**config.mk**
```make
export PLATFORM = asap7
export DESIGN_NAME = multicycle_sequencer_legv8
export DESIGN_NICKNAME = d
export VERILOG_FILES = /design/src/rtl/multicycle_sequencer_legv8.sv
export SDC_FILE = /design/constraint.sdc
export NUM_CORES = 1
export LEC_CHECK = 0
export BUFFER_PORTS_ARGS = -buffer_cell BUFx2_ASAP7_75t_R
export CAP_MARGIN = 0
export CORE_MARGIN = 1.2
export CORE_UTILIZATION = 55
export CORNER = BC
export DETAILED_ROUTE_END_ITERATION = 7
export MAX_ROUTING_LAYER = M5
export PLACE_DENSITY = 0.82
export SLEW_MARGIN = 20
export SYNTH_ARGS = -nofsm -noshare
export SYNTH_HDL_FRONTEND = slang
export SYNTH_SLANG_ARGS = --single-unit
export TNS_END_PERCENT = 50
```
**constraint.sdc**
```tcl
# times in ps, capacitances in fF
create_clock -name clock -period 272 [get_ports clock]
set_input_delay 40.8 -clock clock [delete_from_list [all_inputs] [get_ports clock]]
set_output_delay 40.8 -clock clock [all_outputs]
set_load 5 [all_outputs]
```
**src/rtl/multicycle_sequencer_legv8.sv**
```systemverilog
// multicycle_sequencer_legv8: multi-cycle LEGv8 control sequencer (FETCH/EX0/EX1/MEMWAIT/HALT).
// Latency: 1-cycle ops 2 cycles incl. fetch, MOV 3, memory 2 + MEMWAIT cycles; retire pulses in last execute cycle.
// Backpressure: FETCH waits indefinitely for instr_valid; MEMWAIT waits for mem_ready up to MEM_TIMEOUT cycles.
//
// Ports:
//   clock, reset            rising-edge clock, asynchronous active-high reset
//   I, instr_valid          instruction word from imem and its valid (sampled only in FETCH)
//   mem_ready               dmem completes the current access this cycle
//   status                  {V,C,N,Z,Zraw}, informational only
//   state                   current state encoding
//   il/rw/mw/sl/mem_req     datapath strobes (combinational from state, IR and handshakes)
//   const_sel               constant-generator select
//   retire, retired_count   completion pulse and wrapping completion count
//   illegal/bus_err/halted  sticky fault/halt flags
module multicycle_sequencer_legv8 #(
    parameter int INSTR_W     = 32,
    parameter int CNT_W       = 32,
    parameter int MEM_TIMEOUT = 15
) (
    input  logic               clock,
    input  logic               reset,
    input  logic [INSTR_W-1:0] I,
    input  logic               instr_valid,
    input  logic               mem_ready,
    input  logic [4:0]         status,
    output logic [2:0]         state,
    output logic               il,
    output logic               rw,
    output logic               mw,
    output logic               sl,
    output logic               mem_req,
    output logic [2:0]         const_sel,
    output logic               retire,
    output logic [CNT_W-1:0]   retired_count,
    output logic               illegal,
    output logic               bus_err,
    output logic               halted
);

    localparam logic [2:0] LP_FETCH   = 3'd0;
    localparam logic [2:0] LP_EX0     = 3'd1;
    localparam logic [2:0] LP_EX1     = 3'd2;
    localparam logic [2:0] LP_MEMWAIT = 3'd4;
    localparam logic [2:0] LP_HALT    = 3'd7;

    // The wait counter only has to reach MEM_TIMEOUT-1.
    localparam int WAIT_W = (MEM_TIMEOUT < 2) ? 1 : $clog2(MEM_TIMEOUT);
    localparam logic [WAIT_W-1:0] LP_WAIT_LAST =
        WAIT_W'((MEM_TIMEOUT == 0) ? 0 : MEM_TIMEOUT - 1);

    logic [2:0]         r_state;
    logic [INSTR_W-1:0] r_ir;
    logic [WAIT_W-1:0]  r_wait;
    logic [CNT_W-1:0]   r_cnt;
    logic               r_illegal;
    logic               r_bus_err;
    logic               r_halted;

    logic [2:0] w_nxt;
    logic       w_il;
    logic       w_rw;
    logic       w_mw;
    logic       w_sl;
    logic       w_mreq;
    logic [2:0] w_cs;
    logic       w_ret;
    logic       w_set_ill;
    logic       w_set_be;

    // Instruction class: 0 DataImm, 1 Branch, 2 Mem, 3 DataReg.
    logic [1:0] w_class;
    logic       w_sl_logic;
    logic       w_mem_ok;
    logic       w_timeout;
    logic       w_unused;

    assign w_class    = {r_ir[27], (~r_ir[27] & r_ir[26]) | (r_ir[27] & r_ir[25])};
    assign w_sl_logic = (r_ir[30:29] == 2'b11);
    // Only plain LDUR/STUR are supported in the memory class.
    assign w_mem_ok   = ({r_ir[29], r_ir[28], r_ir[24], r_ir[21], r_ir[11], r_ir[10]} == 6'b110000);
    assign w_timeout  = (MEM_TIMEOUT != 0) && (r_wait == LP_WAIT_LAST);
    assign w_unused   = ^{status, r_ir[20:12], r_ir[9:0]};

    always_comb begin
        w_nxt     = r_state;
        w_il      = 1'b0;
        w_rw      = 1'b0;
        w_mw      = 1'b0;
        w_sl      = 1'b0;
        w_mreq    = 1'b0;
        w_cs      = 3'd0;
        w_ret     = 1'b0;
        w_set_ill = 1'b0;
        w_set_be  = 1'b0;
        case (r_state)
            LP_FETCH: begin
                w_il = instr_valid;
                if (instr_valid) w_nxt = LP_EX0;
            end
            LP_EX0: begin
                case (w_class)
                    2'd0: begin
                        case (r_ir[25:23])
                            3'b010: begin
                                w_rw  = 1'b1;
                                w_sl  = r_ir[29];
                                w_ret = 1'b1;
                                w_nxt = LP_FETCH;
                            end
                            3'b100: begin
                                w_rw  = 1'b1;
                                w_sl  = w_sl_logic;
                                w_ret = 1'b1;
                                w_nxt = LP_FETCH;
                            end
                            3'b101: begin
                                w_rw  = 1'b1;
                                w_cs  = 3'd2;
                                w_nxt = LP_EX1;
                            end
                            default: begin
                                w_set_ill = 1'b1;
                                w_nxt     = LP_HALT;
                            end
                        endcase
                    end
                    2'd1: begin
                        w_cs  = (r_ir[30:29] == 2'b00) ? 3'd4 : 3'd5;
                        // Only BL writes the link register.
                        w_rw  = r_ir[31] & (r_ir[30:29] == 2'b00);
                        w_ret = 1'b1;
                        w_nxt = LP_FETCH;
                    end
                    2'd2: begin
                        if (w_mem_ok) begin
                            w_mreq = 1'b1;
                            w_cs   = 3'd6;
                            if (mem_ready) begin
                                w_rw  = r_ir[22];
                                w_mw  = ~r_ir[22];
                                w_ret = 1'b1;
                                w_nxt = LP_FETCH;
                            end else begin
                                w_nxt = LP_MEMWAIT;
                            end
                        end else begin
                            w_set_ill = 1'b1;
                            w_nxt     = LP_HALT;
                        end
                    end
                    default: begin
                        if (!r_ir[28]) begin
                            w_rw  = 1'b1;
                            w_sl  = r_ir[24] ? r_ir[29] : w_sl_logic;
                            w_ret = 1'b1;
                            w_nxt = LP_FETCH;
                        end else begin
                            w_set_ill = 1'b1;
                            w_nxt     = LP_HALT;
                        end
                    end
                endcase
            end
            LP_EX1: begin
                w_rw  = 1'b1;
                w_cs  = 3'd3;
                w_ret = 1'b1;
                w_nxt = LP_FETCH;
            end
            LP_MEMWAIT: begin
                // Address constant stays selected while the access is outstanding.
                w_mreq = 1'b1;
                w_cs   = 3'd6;
                if (mem_ready) begin
                    w_rw  = r_ir[22];
                    w_mw  = ~r_ir[22];
                    w_ret = 1'b1;
                    w_nxt = LP_FETCH;
                end else if (w_timeout) begin
                    w_set_be = 1'b1;
                    w_nxt    = LP_HALT;
                end
            end
            LP_HALT: begin
                w_nxt = LP_HALT;
            end
            default: begin
                // Unused encodings fall back to fetch.
                w_nxt = LP_FETCH;
            end
        endcase
    end

    always_ff @(posedge clock or posedge reset) begin
        if (reset) begin
            r_state   <= LP_FETCH;
            r_ir      <= '0;
            r_wait    <= '0;
            r_cnt     <= '0;
            r_illegal <= 1'b0;
            r_bus_err <= 1'b0;
            r_halted  <= 1'b0;
        end else begin
            r_state <= w_nxt;
            if ((r_state == LP_FETCH) && instr_valid) r_ir <= I;
            // Counter is parked at zero outside MEMWAIT so it starts from zero on entry.
            if (r_state != LP_MEMWAIT) r_wait <= '0;
            else if (!mem_ready)        r_wait <= r_wait + WAIT_W'(1);
            if (w_ret)     r_cnt     <= r_cnt + CNT_W'(1);
            if (w_set_ill) r_illegal <= 1'b1;
            if (w_set_be)  r_bus_err <= 1'b1;
            if (w_nxt == LP_HALT) r_halted <= 1'b1;
        end
    end

    // Strobes are held low for the whole time reset is asserted.
    assign state         = r_state;
    assign il            = w_il   & ~reset;
    assign rw            = w_rw   & ~reset;
    assign mw            = w_mw   & ~reset;
    assign sl            = w_sl   & ~reset;
    assign mem_req       = w_mreq & ~reset;
    assign const_sel     = reset ? 3'd0 : w_cs;
    assign retire        = w_ret  & ~reset;
    assign retired_count = r_cnt;
    assign illegal       = r_illegal;
    assign bus_err       = r_bus_err;
    assign halted        = r_halted;

endmodule

```
==> results list <==
- Run status: finished, final reports clean
* Number of search-and-repair iterations in the first detailed-routing pass: 4
* Clock-pin slew on the worst setup and hold paths: 35 ps
* Arrival time of the worst setup path: 225 ps
* Floorplan die area: 139.1 um^2
- The share of synthesized area in the top cell type comes to 0.4296.
- Most Used Layer, Global Route: M2
- Counting instances, the worst hold path has a depth of 2.
- The worst-case IR drop observed on VDD is 2.765 mV.
* Effective utilization at floorplan: 0.5660
* Top fanout value on the critical path: 7
- Cell count after synthesis: 333
* Number of buffers created by CTS: 5
- The tree is rooted in a BUFx2_ASAP7_75t_R.
* Core region area: ~86 um^2
- Overall routed net length: slightly below 900 um
* GPL Wtd Cong: 0.5812
- Ant diodes: 0
- Required time worst endpoint: about 230 ps
- Summed over all nets, the half-perimeter wirelength after detailed placement is 676.4 um.
- Yosys attributes the largest share of cell area to DFFASRHQNx1_ASAP7_75t_R 43%, XNOR2x1_ASAP7_75t_R 11%, OA21x2_ASAP7_75t_R 8.2%.
- Routed length on M3: 462 um
- The number of global-route vias before repair is ~3300.
* Final TNS setup: 0 ps
- In this run the cell area of the synthesized design comes to ~49 um^2.
- Worst-skew pair later-pin latency: 44 ps
- Static timing analysis puts the maximum clock frequency at 3.768 GHz.
* Total of max-cap violations: 0
- Setup violations remaining at the end of the flow were counted as 0.
- The synthesized design spends more area on one cell type than any other, namely DFFASRHQNx1_ASAP7_75t_R.
- Async set-or-reset flop fraction in the synthesized netlist: 1.000
- The worst hold path begins at I[30].
* WS Path Type: flop to output port
* M4 Resource Use GR: 0.02257
- Synth Flop Type: DFFASRHQNx1_ASAP7_75t_R
- Die extent in x: 11.79 um
- The number of failing hold endpoints at the final stage came to 0.
- Per-cell via count in the routed design: 6.396
- Mean post-synth cell area: 0.1458 um^2
- Of the synthesized area, sequential elements account for 0.4296.
- Share of post-route cells with drive strength above 1: 0.4144
* Headroom to the max-slew limit: 0.7707
* Worst hold-check path type: primary input to flop
* Number of I/O pins: 88
- Power density of the placed cells: 7749 mW/mm^2
- Tracing the worst setup path back leads to its startpoint at r_ir[27].
- Global-route usage over all layers: 0.1064
- Die Span Y: 11.79 um
- Maximum number of pins on one net before global-route repair: 33
- The first routing iteration left roughly 140 violations.
* Count of hold buffers inserted by post-cts repair: 0
- Wire length of the first global-routing pass: 1505 um
- DRT M2 WL: 307 um
- Standard-cell rows: 34
- Relative area change from synthesis to final layout: 23.28%
* Startpoint of the worst-slack reg-to-reg timing path: r_ir[27]
* CTS tree: built
- In the detailed route, the total length drawn on M4 is roughly 86 um.
- For this run, the number of Yosys warnings is 1.
- Final worst clock skew: 4.576 ps
- Summed over all layers, the global routing overflow is 0.
- DRC: 0
* Grt M2 use: 0.1760
- Endpoint kind of the worst setup timing path: output port
* Crit path time final: 265.4 ps
- Port buffering added 63 buffers.
- Maximum buffer depth of the clock tree: 2
* Synthesized flop and latch total: between 50 and 60
- The routed layout has 3460 vias.
- Crit path launch type: flop
- Cell count of the worst reg-to-reg path: 7
- Final-report max-slew violation count: 0
* Distinct cell type count of the synthesized netlist: 35
- Counting every sink on the clock net gives between 50 and 60.
* Fillers: 459
- M3 track demand over resource: 0.1734
- Deepest level of the CTS H-tree: 2
* Antenna violation net count after detailed routing: 0
- Cell leakage power: roughly 43 nW
- In the final design database the tool counted 513 nets.
- Dividing the final minimum period by the clock period gives 0.9757.
* Worst-margin pin slew: 73.38 ps
- WL per Instance: 1.649 um
- Final Core Density: 0.6977
-- through the flow --
| step | hold WS, ps | setup WS, ps | std cells | cell area (um^2) | total power (W) |
|---|---|---|---|---|---|
| finish | 8.003 | 6.601 | 541 | 59.84 | 0.0004636 |
| global route | 5.044 | -0.4812 | 541 | 59.84 | 0.0004757 |
| CTS | 7.004 | 0.05096 | 534 | 58.89 | 0.0004631 |
| detailed placement | 38.02 | 35.62 | 510 | 56.56 | 0.0003050 |
| global placement | 37.19 | 36.83 | 510 | 56.56 | 0.0003044 |
| floorplan | 36.03 | 47.62 | 387 | 50.91 | 0.0002970 |
-- cells by family after synthesis --
| kind of cell | count (synthesis) | share of synthesized area |
|---|---|---|
| flip-flops | 55 | 0.4296 |
| buffers and inverters | 71 | 0.08501 |
| other | 1 | 0.0009012 |
| AO/OA/AOI/OAI | 65 | 0.1478 |
| XOR/XNOR | 34 | 0.1214 |
| AND/OR/NAND/NOR | 107 | 0.2154 |
-- final timing paths --
| path | to | slack, ps |
|---|---|---|
| worst min register to register | bus_err | 38 |
| worst max-delay path | retire | 7 |
| worst max register to register | retired_count[9] | 42 |
| min in group asynchronous | r_ir[26] | 9 |
| worst min-delay path | r_ir[30] | 8 |
| max in group asynchronous | retired_count[2] | 190 |
-- power breakdown --
group          total (W)  switching, W  internal [W]
logic          0.0000517     0.0000291     0.0000226
clock network   0.000158     0.0000966     0.0000612
registers       0.000254    0.00000440      0.000250
total           0.000464      0.000130      0.000334
-- critical path: stages, from the launching register on --
cell                     delay [ps]
DFFASRHQNx1_ASAP7_75t_R          57
BUFx6f_ASAP7_75t_R               20
OR3x1_ASAP7_75t_R                20
AND4x1_ASAP7_75t_R               14
OA31x2_ASAP7_75t_R               22
OR2x2_ASAP7_75t_R                19
AND2x4_ASAP7_75t_R               14
BUFx6f_ASAP7_75t_R               14
-- synthesized netlist by cell type, drive strengths merged, types with 6 or more instances --
| library cell | instances |
|---|---|
| NAND2 | 9 |
| BUF | 14 |
| OA211 | 10 |
| AND5 | 8 |
| XNOR2 | 32 |
| AND3 | 14 |
| OR3 | 14 |
| AND2 | 12 |
| OA21 | 39 |
| OR2 | 14 |
| DFFASRHQN | 55 |
| NOR2 | 13 |
| OR4 | 12 |
| INV | 57 |
| AND4 | 6 |
-- layout make-up --
type	instances	area, um^2	area share
Clock buffer	7	0.7144	0.01194
Clock inverter	1	0.08748	0.001462
Inverter	57	2.581	0.04313
Multi-Input combinational cell	206	23.77	0.3972
Sequential cell	55	20.85	0.3484
Tap cell	68	1.983	0.03314
Tie cell	55	2.406	0.04020
Timing Repair Buffer	92	7.450	0.1245
-- cells in the final DEF (no fill, tap or decap), types with 3 or more instances in the layout --
cell type,Yosys,final
OA211x2_ASAP7_75t_R,10,10
OR4x1_ASAP7_75t_R,9,9
OA21x2_ASAP7_75t_R,39,39
OR4x2_ASAP7_75t_R,3,3
INVx2_ASAP7_75t_R,4,6
DFFASRHQNx1_ASAP7_75t_R,55,55
AND3x1_ASAP7_75t_R,14,14
NAND2x1_ASAP7_75t_R,9,9
OR3x1_ASAP7_75t_R,14,14
OAI21x1_ASAP7_75t_R,4,4
AND4x1_ASAP7_75t_R,5,5
AND2x2_ASAP7_75t_R,12,11
AND5x1_ASAP7_75t_R,8,7
AO21x1_ASAP7_75t_R,4,3
BUFx2_ASAP7_75t_R,4,66
AO32x1_ASAP7_75t_R,3,3
TIEHIx1_ASAP7_75t_R,1,55
OR2x2_ASAP7_75t_R,14,14
INVx1_ASAP7_75t_R,53,51
BUFx3_ASAP7_75t_R,2,26
BUFx6f_ASAP7_75t_R,6,5
XNOR2x1_ASAP7_75t_R,30,30
NOR2x1_ASAP7_75t_R,13,13
-- registers in the layout, summed over array words and instances, names as in the netlist --
name / cells
bus_err: 1
halted: 1
illegal: 1
r_ir: 13
r_wait: 4
retired_count: 32
state: 3
-- per-layer routing --
layer,up-vias,share of wire
M1,1286,-
M2,1917,0.34
M3,223,0.52
M4,34,0.096
M5,0,0.039
M6,0,0
M7,-,0
-- repair_timing --
| item | in CTS | in global routing |
|---|---|---|
| setup endpoints to repair | 4 | 3 |
| cloned | 0 | 0 |
| resized for setup | 1 | 7 |
| setup buffers | 16 | 7 |
| pin swaps | 0 | 5 |
No activity file was read; power rests on OpenSTA's default activity.
